===== src/rtl/fg_pkg.sv =====
// Shared definitions for the function-generator stages: default widths and
// the run-state encoding used by the timebase and downstream stages.
package fg_pkg;

  localparam int unsigned FG_COUNTER_BITWIDTH   = 32;
  localparam int unsigned FG_PRESCALER_BITWIDTH = 16;

  typedef enum logic [1:0] {
    STOPPED = 2'd0,
    RUNNING = 2'd1,
    DONE    = 2'd2
  } run_state_e;

endpackage


===== src/rtl/fg_prescaler.sv =====
// Divide-by-(divide+1) tick generator with synchronous clear.
// tick is high in the cycle where the count equals divide and the
// prescaler is not being cleared.
module fg_prescaler #(
  parameter int unsigned WIDTH = 16
) (
  input  logic             clk,
  input  logic             rst_n,
  input  logic             clear,
  input  logic [WIDTH-1:0] divide,
  output logic             tick
);

  logic [WIDTH-1:0] cnt_q;

  assign tick = (cnt_q == divide) && !clear;

  // Count up to divide, then restart at 0; clear holds the count at 0.
  always_ff @(posedge clk or negedge rst_n) begin
    if (!rst_n) begin
      cnt_q <= '0;
    end else if (clear) begin
      cnt_q <= '0;
    end else if (cnt_q == divide) begin
      cnt_q <= '0;
    end else begin
      cnt_q <= cnt_q + WIDTH'(1);
    end
  end

endmodule


===== src/rtl/fg_timebase.sv =====
// Timebase for the function-generator waveform stage: prescaled tick strobe,
// period counter, double-buffered period/ON-count/prescale shadows that
// reload only at period wraps, and an optional one-shot mode.
module fg_timebase
  import fg_pkg::*;
#(
  parameter int unsigned COUNTER_BITWIDTH   = FG_COUNTER_BITWIDTH,
  parameter int unsigned PRESCALER_BITWIDTH = FG_PRESCALER_BITWIDTH
) (
  input  logic                          clk_i,
  input  logic                          rstn_i,
  input  logic                          enable_i,
  input  logic                          oneshot_i,
  input  logic                          update_i,
  input  logic [PRESCALER_BITWIDTH-1:0] prescale_i,
  input  logic [COUNTER_BITWIDTH-1:0]   period_i,
  input  logic [COUNTER_BITWIDTH-1:0]   on_count_i,
  output logic [COUNTER_BITWIDTH-1:0]   counter_value_o,
  output logic [COUNTER_BITWIDTH-1:0]   period_o,
  output logic [COUNTER_BITWIDTH-1:0]   on_count_o,
  output logic                          strb_data_valid_o,
  output logic                          wrap_o,
  output logic                          running_o,
  output logic                          done_o
);

  run_state_e                    state_q;
  logic [PRESCALER_BITWIDTH-1:0] prescale_q;
  logic                          pending_q;
  logic                          oneshot_q;
  logic                          run_en;
  logic                          tick;
  logic                          at_end;

  // Prescaler only runs while running and still enabled; any other cycle
  // (stopped, done, stop request, start) parks it at 0.
  assign run_en = (state_q == RUNNING) && enable_i;
  assign at_end = (counter_value_o == period_o);

  fg_prescaler #(
    .WIDTH (PRESCALER_BITWIDTH)
  ) u_prescaler (
    .clk    (clk_i),
    .rst_n  (rstn_i),
    .clear  (!run_en),
    .divide (prescale_q),
    .tick   (tick)
  );

  // Run control, counter advance, shadow reload and registered strobes.
  always_ff @(posedge clk_i or negedge rstn_i) begin
    if (!rstn_i) begin
      state_q           <= STOPPED;
      prescale_q        <= '0;
      pending_q         <= 1'b0;
      oneshot_q         <= 1'b0;
      counter_value_o   <= '0;
      period_o          <= '0;
      on_count_o        <= '0;
      strb_data_valid_o <= 1'b0;
      wrap_o            <= 1'b0;
      running_o         <= 1'b0;
      done_o            <= 1'b0;
    end else begin
      strb_data_valid_o <= 1'b0;
      wrap_o            <= 1'b0;
      // Default: a request is remembered; a wrap or start below consumes it.
      if (update_i) pending_q <= 1'b1;

      case (state_q)
        STOPPED: begin
          if (enable_i) begin
            state_q           <= RUNNING;
            running_o         <= 1'b1;
            period_o          <= period_i;
            on_count_o        <= on_count_i;
            prescale_q        <= prescale_i;
            oneshot_q         <= oneshot_i;
            counter_value_o   <= '0;
            strb_data_valid_o <= 1'b1;
            wrap_o            <= 1'b1;
            pending_q         <= 1'b0;
          end
        end

        RUNNING: begin
          if (!enable_i) begin
            state_q         <= STOPPED;
            running_o       <= 1'b0;
            counter_value_o <= '0;
          end else if (tick) begin
            if (!at_end) begin
              counter_value_o   <= counter_value_o + COUNTER_BITWIDTH'(1);
              strb_data_valid_o <= 1'b1;
            end else if (!oneshot_q) begin
              counter_value_o   <= '0;
              strb_data_valid_o <= 1'b1;
              wrap_o            <= 1'b1;
              if (pending_q || update_i) begin
                period_o   <= period_i;
                on_count_o <= on_count_i;
                prescale_q <= prescale_i;
                pending_q  <= 1'b0;
              end
            end else begin
              state_q   <= DONE;
              running_o <= 1'b0;
              done_o    <= 1'b1;
            end
          end
        end

        DONE: begin
          if (!enable_i) begin
            state_q         <= STOPPED;
            done_o          <= 1'b0;
            counter_value_o <= '0;
          end
        end

        default: begin
          state_q <= STOPPED;
        end
      endcase
    end
  end

endmodule


===== config.mk =====
export PLATFORM = asap7
export DESIGN_NAME = fg_timebase
export DESIGN_NICKNAME = d
export VERILOG_FILES = /design/src/rtl/fg_pkg.sv /design/src/rtl/fg_prescaler.sv /design/src/rtl/fg_timebase.sv
export SDC_FILE = /design/constraint.sdc
export NUM_CORES = 1
export LEC_CHECK = 0
export ABC_CLOCK_PERIOD_IN_PS = 1750
export BUFFER_PORTS_ARGS = -buffer_cell BUFx4_ASAP7_75t_R
export CAP_MARGIN = 20
export CORE_MARGIN = 3
export CORE_UTILIZATION = 50
export CORNER = WC
export CTS_CLUSTER_SIZE = 25
export DETAILED_ROUTE_END_ITERATION = 16
export GPL_TIMING_DRIVEN = 1
export PLACE_DENSITY = 0.74
export SKIP_LAST_GASP = 1
export SLEW_MARGIN = 0
export SYNTH_ARGS = -nofsm -noshare
export SYNTH_HDL_FRONTEND = slang
export SYNTH_SLANG_ARGS = --single-unit

===== constraint.sdc =====
# times in ps, capacitances in fF
create_clock -name clk_i -period 1750 [get_ports clk_i]
set_clock_uncertainty 15 [all_clocks]
set_input_delay 175 -clock clk_i [delete_from_list [all_inputs] [get_ports clk_i]]
set_output_delay 175 -clock clk_i [all_outputs]
set_load 5 [all_outputs]

==> Word-level counts from Yosys, hierarchy flattened <==
Index checks and enable logic that the tools add are counted.
{ "classes": {"n_eq_ne": 16, "mux": 67, "addsub": 2, "n_reduce_logical": 13} }
{ "op_table": {"columns": ["operator", "count"], "rows": [
  ["32-bit two-way mux", 18],
  ["16-bit two-way mux", 8],
  ["32-bit one-hot mux with 2 select lines", 2],
  ["32-bit one-hot mux with 3 select lines", 1],
  ["32-bit by 1-bit adder with 32-bit output (second input constant)", 1],
  ["32-bit equality test", 1],
  ["16-bit one-hot mux with 2 select lines", 1],
  ["1-bit two-way mux", 25],
  ["16-bit by 1-bit adder with 16-bit output (second input constant)", 1],
  ["16-bit equality test", 1],
  ["5-bit AND reduction", 3],
  ["2-bit inequality test (second input constant)", 7],
  ["2-bit two-way mux", 6],
  ["1-bit one-hot mux with 2 select lines", 5],
  ["3-bit inequality test (second input constant)", 3],
  ["7-bit AND reduction", 1],
  ["2-bit one-hot mux with 3 select lines", 1],
  ["6-bit AND reduction", 1],
  ["4-bit inequality test (second input constant)", 1],
  ["2-bit nonzero test", 2],
  ["3-bit nonzero test", 1],
  ["2-bit by 1-bit equality test with 1-bit output (second input constant)", 1],
  ["2-bit equality test (second input constant)", 1],
  ["1-bit logical AND", 2],
  ["4 further kinds", 4]
]} }
{ "word_totals": {"register_bits": 136} }

==> Logic depth before layout (Yosys ltp) <==
Gate-level depths: netlist of run 1.
{ "logic_depth": {"depth_word": 7, "mapped_depth": 11, "depth_no_buf": 6} }

==> Hierarchy <==
Synthesis of run 1 repeated with hierarchy kept, for this count alone.
{ "unflattened": {"hier_cells": 847, "area_unflattened_um2": 119.702} }
{ "modules_own_cells": {"columns": ["mod", "cells_each", "area_each_um2", "seq_area_each_um2", "n_inst"], "rows": [
  ["fg_timebase", 726, 101.098, 45.490, 1],
  ["fg_prescaler", 121, 18.604, 6.065, 1]
]} }

==> Worst setup path before layout of run 1 <==
OpenSTA, ideal clock, no wires.
{ "synth_path": {"kind": "register to register", "startpoint": "reg counter_value_o[0]", "endpoint": "reg counter_value_o[26]", "period_less_slack_ps": 600.5, "path_slack_ps": 1149.5, "arrival_ps": 552.5, "setup_time_ps": 33.0, "path_stages_with_launch": 12, "path_buffers": 5, "t_required_ps": 1702.0, "path_cell_list": "DFFASRHQNx1 > BUFx6f > OR5x1 > BUFx3 > OR4x1 > BUFx6f > OR3x1 > BUFx6f > OR4x1 > OAI21x1 > AO32x1 > BUFx3"} }
{ "synth_via": {"elab_chain_cells": 5} }
{ "synth_rtl": {"columns": ["element", "line_no", "rtl"], "rows": [
  ["start, declared", "fg_timebase.sv:18", "output logic [COUNTER_BITWIDTH-1:0] counter_value_o,"],
  ["start signal, assigned", "fg_timebase.sv:93", "counter_value_o <= counter_value_o + COUNTER_BITWIDTH'(1);"],
  ["32-bit by 1-bit adder with 32-bit output / 32-bit equality test (equally long branches)", "fg_timebase.sv:93, fg_timebase.sv:38", null],
  ["32-bit two-way mux", "fg_timebase.sv:92", "if (!at_end) begin"],
  ["32-bit two-way mux", "fg_timebase.sv:91", "end else if (tick) begin"],
  ["32-bit two-way mux", "fg_timebase.sv:87", "if (!enable_i) begin"],
  ["32-bit one-hot mux with 3 select lines", "fg_timebase.sv:70", "case (state_q)"]
]} }
Parallel ways exist; a longest one is shown, timed or not. The select of a mux whose other input is x is not followed.
A chain may end at the register's enable or synchronous reset.

==> Worst setup path after layout of run 1 <==
{ "layout_path": {"startpoint": "reg state_q[0]", "endpoint": "reg prescale_q[4]"} }
{ "layout_via": {"elab_chain_cells": 5} }
{ "layout_rtl": {"columns": ["element", "line_no", "rtl"], "rows": [
  ["start, declared", "fg_timebase.sv:27", "run_state_e state_q;"],
  ["start signal, assigned", "fg_timebase.sv:53", "state_q <= STOPPED;"],
  ["start signal, assigned", "fg_timebase.sv:73", "state_q <= RUNNING;"],
  ["start signal, assigned", "fg_timebase.sv:88", "state_q <= STOPPED;"],
  ["2-bit by 1-bit equality test with 1-bit output", "fg_timebase.sv:37, fg_timebase.sv:70", null],
  ["1-bit logical AND", "fg_timebase.sv:37", "assign run_en = (state_q == RUNNING) && enable_i;"],
  ["1-bit logical AND", "fg_prescaler.sv:16", "assign tick = (cnt_q == divide) && !clear;"],
  ["2-bit inequality test (no source line)", null, null],
  ["7-bit AND reduction (no source line)", null, null],
  ["end signal, assigned", "fg_timebase.sv:77", "prescale_q <= prescale_i;"],
  ["end signal, assigned", "fg_timebase.sv:102", "prescale_q <= prescale_i;"],
  ["end, declared", "fg_timebase.sv:28", "logic [PRESCALER_BITWIDTH-1:0] prescale_q;"]
]} }
Parallel ways exist; a longest one is shown, timed or not.

==> results.cfg, run 1 <==
[clocking]
cts_made_buffers = 17
clk_pin_slew_ps = 24
clock_sinks = 136
htree_levels = 4
postCtsHoldBufs = 0
clk_latency_ps = 125
cts.path.max_buffers = 2
cts-resized-gates = 0
cts_root_buf = BUFx4
cts_tree = done
postCtsSetupRepairBufs = 0

[yosys]
synthTopCellsByArea = DFFASRHQNx1, OR3x1, BUFx2
ys_ff_latch = 136
synth_warnings = 1
syn_area_um2 = 145
syn-instance-count = 1148
avgSynthCellArea_um2 = 0.126
yosysTopAreaCell = DFFASRHQNx1
synth-seq-area-share_pct = 35.6
synth_cell_types = 31
synth.top_cell.area_share_pct = 35.6

[timing]
slew_violations = 0
max-slew-margin-rel_pct = 14.4
grt_setup_unrepaired = false
timing.hold.ws_ps = 55.3
finalHoldViolCount = 0
fin_crit_sh_pct = 52.2
finalSetupViolations = 0
period_minus_slack_ps = 913
tightest_slew_ps = 274
clock.fmax_mhz = 1100
fin_setup_tns_ps = 0

[placed_design]
numPortBuffers = 184
place_hpwl_um = 2790
place_congestion = 0.548
placed_cell_area_um2 = 160

[job]
maxCapViolCount = 0

[worst_setup_path]
crit_top_cell = AND3x1
worstPathCellList = BUFx5 -> INVx1 -> AND3x1 -> AND3x1 -> AND2x2 -> BUFx2 -> OA211x2
crit_start = state_q[0]
arrival_ps = 987
crit_required_ps = 1824
critPathKind = reg2reg
crit_path_max_incr_delay_ps = 159
critPathSlowestCell = BUFx2
rr_startpoint = state_q[0]
critical_path_buf_inv_count = 3
crit_family = simple AND/OR/NAND/NOR gates
crit_path_start_kind = register
cp-end-kind = register
critPathMaxFanout = 90

[grt]
grt_first_pass_wirelength_um = 5900
grt_pass1_vias = 10095
grt_max_degree = 95
track_usage_pct = 8.71
grt-ovfl-total = 0

[pwr]
p_total_mw = 0.238
p_leak_nw = 1720
vdd_drop_max_mv = 0.582
powerDensity_nw_per_um2 = 1440

[final_layout]
n_fill_cell = 1525
syn_to_final_growth_pct = 14.0
seq_area_um2 = 51.6
stdcell_area_um2 = 165
num_antenna_cells = 0
layout_common_cells = OR3x1, BUFx4, DFFASRHQNx1, TIEHIx1, INVx1
multi_input_area_um2 = 73.1
final_common_cell = OR3x1
final_nets = 1389
layout-drive-gt1-share_pct = 37.2

[drt]
avgViaCountPerCell = 8.11
m3_length_um = 1880
dr_wl_m4_um = 533
drt_iter0_drc = 324
firstDrtPassIters = 4
drc = 0
m2Wirelength_um = 1340
num_vias = 11680
wl_per_cell_um = 2.78
wl_um = 4000
ant_nets = 0
highest_layer = M5

[run_status]
outcome = finished, final reports clean

[die]
start_util_pct = 51.0
die_w_um = 23.0
die_y_um = 23.0
boundaryPins = 185
fp.dieArea_um2 = 530
rows = 62
design.core.area_um2 = 284

[hold_path]
hold_class = in2async
final timing paths:
check                                      endpoint  slack, ps  cells after the start
worst max-delay path                  prescale_q[4]        837                      7
worst min-delay path                   period_o[10]         55                      1
worst max register to register        prescale_q[4]        837                      7
worst min register to register            pending_q         73                      1
max in group asynchronous       counter_value_o[25]       1420                      2
min in group clk_i                        pending_q         73                      1
area by class of cell:
cell class	instances	area share, %
timing repair buffer	197	12.1
sequential	136	31.2
clock inverter	8	0.415
inverter	128	3.41
multi-input combinational	688	44.3
tap	124	2.19
clock buffer	24	2.83
tie	136	3.60
state kept, by name (all words and copies together), names as in the netlist, 2 cells and up:
name,cells
prescale_q,16
state_q,2
u_prescaler.cnt_q,16
counter_value_o,32
period_o,32
on_count_o,32
report_power, final:
group          leakage, nW  internal, mW  total (mW)  switching (mW)
Sequential             293        0.0653      0.0718         0.00616
Combinational         1320        0.0460      0.0911          0.0437
Clock                  106        0.0448      0.0750          0.0301
Total                 1720         0.156       0.238          0.0800
metal layers:
metal  GRT usage, %  vias to the layer above
M7                0                        -
M5             3.67                        0
M4             4.09                      133
M1                -                     4178
M3             16.7                      903
M6                0                        0
M2             18.4                     6466
stage by stage:
stage          util (%)  instances  worst slack [ps]
2_1_floorplan         -       1283              1149
3_3_place_gp       56.3       1409               866
3_5_place_dp       56.3       1409               852
4_1_cts            58.2       1441               851
5_1_grt            58.2       1441               806
6_report           58.2       1441               837
synthesized netlist by cell type (all sizes together):
master / count
AND2: 12
AND3: 16
AND4: 12
AND5: 3
AO21: 13
AO221: 1
AO222: 1
AO31: 1
AO32: 10
AOI22: 14
BUF: 195
DFFASRHQN: 136
INV: 128
NAND2: 12
NAND3: 4
NOR2: 12
NOR3: 3
OA21: 86
OA211: 82
OA22: 3
OAI21: 11
OAI22: 11
OR2: 21
OR3: 185
OR4: 102
OR5: 19
TIEHI: 1
XNOR2: 42
XOR2: 12
kinds of logic (layout without fill, tap and decap cells):
family                    Yosys count  after routing  synth area share, %
and+or+nand+nor                   401            401                 26.2
buffers and inverters             323            357                 13.9
AOI/OAI and AO/OA                 233            233                 18.3
DFF                               136            136                 35.6
xor gates and xnor gates           54             54                 5.98
other                               1            136               0.0302
Note: power is estimated with default switching activity, not from simulation.
==> inputs of run 2 (changes only) <==
--- a/config.mk
+++ b/config.mk
@@ -5,7 +5,8 @@
 export SDC_FILE = /design/constraint.sdc
 export NUM_CORES = 1
 export LEC_CHECK = 0
-export ABC_CLOCK_PERIOD_IN_PS = 1750
+export ABC_AREA = 1
+export ABC_CLOCK_PERIOD_IN_PS = 960
 export BUFFER_PORTS_ARGS = -buffer_cell BUFx4_ASAP7_75t_R
 export CAP_MARGIN = 20
 export CORE_MARGIN = 3
==> constraint.sdc (replaced) <==
# times in ps, capacitances in fF
create_clock -name clk_i -period 960 [get_ports clk_i]
set_clock_uncertainty 15 [all_clocks]
set_input_delay 96 -clock clk_i [delete_from_list [all_inputs] [get_ports clk_i]]
set_output_delay 96 -clock clk_i [all_outputs]
set_load 5 [all_outputs]
==> run 2 against run 1 <==
The run now ends with slew limit unresolved. Critical path depth is 1 higher. Via count down 20%. Sequential power rose to 2.8 times the previous value. Clock power grew 81%. First-iteration DRC count shrank 60%. Combinational power increased to 5.2 times the previous value. Global-route usage is 1.5 points lower. Count of clock-buffer cells in the layout is the same. Critical path type unchanged.
==> results.cfg, run 2 <==
[run_status]
outcome = finished with violations
failed_checks = slew limit

[die]
boundaryPins = 185
rows = 62
start_util_pct = 51.2
fp.dieArea_um2 = 534
design.core.area_um2 = 286
die_y_um = 23.1
die_w_um = 23.1

[timing]
timing.hold.ws_ps = 6.99
finalHoldViolCount = 0
finalSetupViolations = 0
tightest_slew_ps = 333
period_minus_slack_ps = 704
slew_violations = 11
fin_setup_tns_ps = 0
clock.fmax_mhz = 1420
max-slew-margin-rel_pct = -3.91
fin_crit_sh_pct = 73.4
grt_setup_unrepaired = false

[yosys]
synth.top_cell.area_share_pct = 35.3
avgSynthCellArea_um2 = 0.145
synthTopCellsByCount = DFFASRHQNx1, INVx1, NAND2x2
synth_xor_area_share_pct = 10.4
synth_compound_area_share_pct = 9.25
synth_comb_area_leader = simple AND/OR/NAND/NOR gates
async_reset_ff_share_pct = 100
synth_simple_gate_area_share_pct = 36.8
syn-instance-count = 1006
synth-main-ff-cell = DFFASRHQNx1
synthAdderAreaFrac_pct = 0
synth-seq-area-share_pct = 35.3
synthTopCellsByArea = DFFASRHQNx1, NAND2x2, NAND3x1
syn_area_um2 = 146
synth_warnings = 1
yosysMostFrequentCell = DFFASRHQNx1
yosysTopAreaCell = DFFASRHQNx1
ys_ff_latch = 136
synth_cell_types = 28

[drt]
avgViaCountPerCell = 6.30
m3_length_um = 1560
num_vias = 9400
wl_um = 3170
wl_per_cell_um = 2.13
ant_nets = 0
dr_wl_m4_um = 340
drt_iter0_drc = 128
m2Wirelength_um = 1090
firstDrtPassIters = 4
drc = 0
highest_layer = M5

[final_layout]
final_common_cell = BUFx4
syn_to_final_growth_pct = 22.7
layout_common_cells = BUFx4, DFFASRHQNx1, TIEHIx1
n_fill_cell = 1473
layout-drive-gt1-share_pct = 37.4
num_antenna_cells = 0
largestRegisters = counter_value_o (32), on_count_o (32), period_o (32)
final_nets = 1441

[clocking]
cts.path.max_buffers = 2
clock_sinks = 136
cts_root_buf = BUFx4
postCtsSetupRepairBufs = 0
clk_pin_slew_ps = 24
cts-resized-gates = 0
cts_made_buffers = 17
cts_tree = done
htree_levels = 4
clk_latency_ps = 127
postCtsHoldBufs = 25

[worst_setup_path]
rrSetupSlack_ps = 256
critPathKind = reg2reg
crit_path_start_kind = register
arrival_ps = 779
critPathMaxFanout = 53
cp-end-kind = register
crit_required_ps = 1035
rr_startpoint = state_q[0]
crit_start = state_q[0]

[hold_path]
hold_class = in2reg
hold_start = period_i[15]

[pwr]
powerDensity_nw_per_um2 = 4540
p_leak_nw = 1810
vdd_drop_max_mv = 1.78

[placed_design]
place_hpwl_um = 2450
numPortBuffers = 184
place_congestion = 0.551

[grt]
track_usage_pct = 7.22
grt_pass1_vias = 8920
grt_max_degree = 90
grt_first_pass_wirelength_um = 4840
grt-ovfl-total = 0

[job]
maxCapViolCount = 0
## run 2: cell types whose count changed after synthesis, sizes merged, moves of 14 or more
cell	before	now
XOR2	12	61
OR2	21	1
AOI22	14	0
BUF	195	63
NAND3	4	88
AO21	13	29
OR4	102	0
NAND2	12	228
OA21	86	7
OAI21	11	77
OA211	82	1
NOR2	12	86
OR5	19	0
OR3	185	17
## run 2: logic make-up after synthesis
| group | Yosys count |
|---|---|
| compound gates | 124 |
| buf+inv | 194 |
| xor+xnor | 93 |
| other cells | 1 |
| flops | 136 |
| simple gates | 458 |
## run 2: report_power, final
group	total (mW)	internal [mW]	switching [mW]
sequential	0.201	0.169	0.0318
combinational	0.477	0.191	0.284
clock	0.136	0.0811	0.0545
total	0.814	0.442	0.371
## run 2: path summary, 6_finish.rpt
kind | to | cells after the start
worst min-delay path | period_o[15] | 3
worst max register to register | period_o[20] | 8
worst max-delay path | period_o[20] | 8
min in group asynchronous | period_o[4] | 2
max in group asynchronous | u_prescaler.cnt_q[10] | 3
worst min register to register | done_o | 1
## run 2: routing by layer
layer | track usage [%] | up-vias
M4 | 3.77 | 128
M6 | 0 | 0
M2 | 14.4 | 5212
M1 | - | 3619
M5 | 2.97 | 0
M3 | 14.2 | 441
M7 | 0 | -
## run 2: critical path: stages (launching register included)
cell	delay, ps
DFFASRHQNx1	121
INVx2	41
AND3x1	42
INVx1	21
AND4x1	59
BUFx5	106
BUFx5	124
NAND3x1	43
NAND2x2	30
## run 2: area by class of cell
cell class / instances / area, um^2 / share of cell area [%]
well taps: 124 / 3.62 / 2.02
multi-input cells: 675 / 82.6 / 46.0
flip-flops and latches: 136 / 51.6 / 28.7
inverters: 131 / 5.80 / 3.24
tie cells: 136 / 5.95 / 3.32
repair buffers: 259 / 24.6 / 13.7
clock inverters: 7 / 0.656 / 0.366
clock buffers: 24 / 4.64 / 2.59
## run 2: through the flow
step	setup WS [ps]	util, %	total power [mW]	instances	cell area [um^2]
final	256	62.8	0.814	1492	179
after global routing	231	62.8	0.847	1492	179
after CTS	262	61.8	0.820	1454	177
after detailed placement	270	59.3	0.682	1398	169
after global placement	283	59.3	0.677	1398	169
after floorplan	406	-	0.595	1141	152
==> inputs of run 3 (changes only) <==
--- a/config.mk
+++ b/config.mk
@@ -6,7 +6,7 @@
 export NUM_CORES = 1
 export LEC_CHECK = 0
 export ABC_AREA = 1
-export ABC_CLOCK_PERIOD_IN_PS = 960
+export ABC_CLOCK_PERIOD_IN_PS = 590
 export BUFFER_PORTS_ARGS = -buffer_cell BUFx4_ASAP7_75t_R
 export CAP_MARGIN = 20
 export CORE_MARGIN = 3
@@ -15,7 +15,7 @@
 export CTS_CLUSTER_SIZE = 25
 export DETAILED_ROUTE_END_ITERATION = 16
 export GPL_TIMING_DRIVEN = 1
-export PLACE_DENSITY = 0.74
+export PLACE_DENSITY = 0.77
 export SKIP_LAST_GASP = 1
 export SLEW_MARGIN = 0
 export SYNTH_ARGS = -nofsm -noshare
==> constraint.sdc (replaced) <==
# times in ps, capacitances in fF
create_clock -name clk_i -period 590 [get_ports clk_i]
set_clock_uncertainty 15 [all_clocks]
set_input_delay 59 -clock clk_i [delete_from_list [all_inputs] [get_ports clk_i]]
set_output_delay 59 -clock clk_i [all_outputs]
set_load 5 [all_outputs]
==> run 3 against run 2 <==
The flow now finishes without violations. Sequential cell count unchanged. Setup slack worse by 240 ps. Sequential share of layout area down 1.9 points. Wire length up 6.3%. Fmax up 23%. Critical path type unchanged. Global-route usage up 0.45 points. Utilization up 4.3 points.
==> results.cfg, run 3 (same netlist as run 2, synthesis figures left out) <==
[run_status]
outcome = finished, final reports clean

[grt]
track_usage_pct = 7.67
grt_pass1_vias = 9934
grt_first_pass_wirelength_um = 5220
grt_max_degree = 60
grt-ovfl-total = 0

[final_layout]
final_common_cell = BUFx2
stdcell_count = 1652
layout_common_cells = BUFx2, BUFx4, DFFASRHQNx1, TIEHIx1, INVx1
num_antenna_cells = 0
layout-drive-gt1-share_pct = 44.0
final_nets = 1600
largestRegisters = counter_value_o (32), on_count_o (32), period_o (32)
stdcell_area_um2 = 192
syn_to_final_growth_pct = 31.1

[timing]
finalSetupViolations = 0
clock.fmax_mhz = 1740
max-slew-margin-rel_pct = 47.2
tightest_slew_ps = 169
slew_violations = 0
finalHoldViolCount = 0
period_minus_slack_ps = 574
fin_crit_sh_pct = 97.2
fin_setup_tns_ps = 0
timing.hold.ws_ps = 0.271
setup_slack_ps = 16.4

[worst_setup_path]
critPathSlowestCell = DFFASRHQNx1
crit_required_ps = 665
crit_start = counter_value_o[30]
crit_path_start_kind = register
crit_end = period_o[20]
rrSetupSlack_ps = 16
cp-end-kind = register
crit_path_max_incr_delay_ps = 110
rr_endpoint = period_o[20]
worstPathCellList = XNOR2x2 -> NAND2x1 -> NOR2x1 -> NAND2x1 -> NOR2x1 -> NAND2x2 -> OAI21x1 -> BUFx2 -> BUFx3 -> NAND3x1 -> NAND2x2
rr_startpoint = counter_value_o[30]
critical_path_buf_inv_count = 2
cp_num_cells = 11
critPathMaxFanout = 17
arrival_ps = 649
crit_family = simple AND/OR/NAND/NOR gates
critPathKind = reg2reg
reg2regPathDepth = 11

[hold_path]
hold_class = in2async

[clocking]
cts.path.max_buffers = 2
cts_made_buffers = 17
clock_sinks = 136
clk_latency_ps = 126
clk_pin_slew_ps = 24
cts_root_buf = BUFx4
cts_tree = done
htree_levels = 4

[drt]
ant_nets = 0
avgViaCountPerCell = 6.17
drc = 0
num_vias = 10194
wl_per_cell_um = 2.04
drt_iter0_drc = 157
wl_um = 3370
firstDrtPassIters = 4

[placed_design]
place_hpwl_um = 2570
place_congestion = 0.535
placed_cell_area_um2 = 174
place_ws_ps = 21.9
numPortBuffers = 184
dp.cells = 1450

[job]
maxCapViolCount = 0

[die]
die_w_um = 23.1
die_y_um = 23.1
start_util_pct = 51.2
fp.dieArea_um2 = 534
design.core.area_um2 = 286
rows = 62
boundaryPins = 185

[pwr]
powerDensity_nw_per_um2 = 7000
vdd_drop_max_mv = 2.77
p_leak_nw = 2000
-- run 3: stage by stage --
stage / utilization (%) / total power, mW
after detailed placement: 60.8 / 1.12
after global placement: 60.8 / 1.12
after floorplan: - / 0.967
final: 67.1 / 1.34
after global routing: 67.1 / 1.39
after CTS: 67.0 / 1.35
-- run 3: worst min path at each step --
stage	from	endpoint
3_3_place_gp	rstn_i	period_o[6]
4_1_cts	period_i[29]	period_o[29]
3_5_place_dp	rstn_i	period_o[6]
6_report	rstn_i	period_o[6]
5_1_grt	period_i[30]	period_o[30]
2_1_floorplan	rstn_i	counter_value_o[0]
-- run 3: repair_timing --
item,in CTS,in global routing
setup buffers,0,3
setup endpoints to repair,0,14
endpoints found under the hold margin,141,1
hold buffers,166,1
-- run 3: worst reg2reg max path, stage by stage (launching register included) --
cell and delay (ps):
DFFASRHQNx1 110, XNOR2x2 57, NAND2x1 16, NOR2x1 18, NAND2x1 22, NOR2x1 32, NAND2x2 28, OAI21x1 35
BUFx2 48, BUFx3 74, NAND3x1 57, NAND2x2 28
-- run 3: metal layers --
| metal | global-route usage [%] | wire (um) | vias to the layer above |
|---|---|---|---|
| M2 | 14.5 | 1100 | 5643 |
| M3 | 16.2 | 1730 | 483 |
| M5 | 2.70 | 178 | 0 |
| M7 | 0 | 0 | - |
| M6 | 0 | 0 | 0 |
| M1 | - | - | 3942 |
| M4 | 3.85 | 363 | 126 |
-- run 3: cell type report --
class / instances / area [um^2]
Tie cell: 136 / 5.95
Clock buffer: 21 / 4.02
Tap cell: 124 / 3.62
Inverter: 131 / 5.80
Timing Repair Buffer: 418 / 36.9
Fill cell: 1360 / 94.0
Sequential cell: 136 / 51.6
Multi-Input combinational cell: 675 / 82.6
Clock inverter: 11 / 1.27
-- run 3: power by group --
group	leakage (nW)	switching (mW)	internal [mW]
clock	100	0.0942	0.119
combinational	1610	0.476	0.327
sequential	290	0.0489	0.275
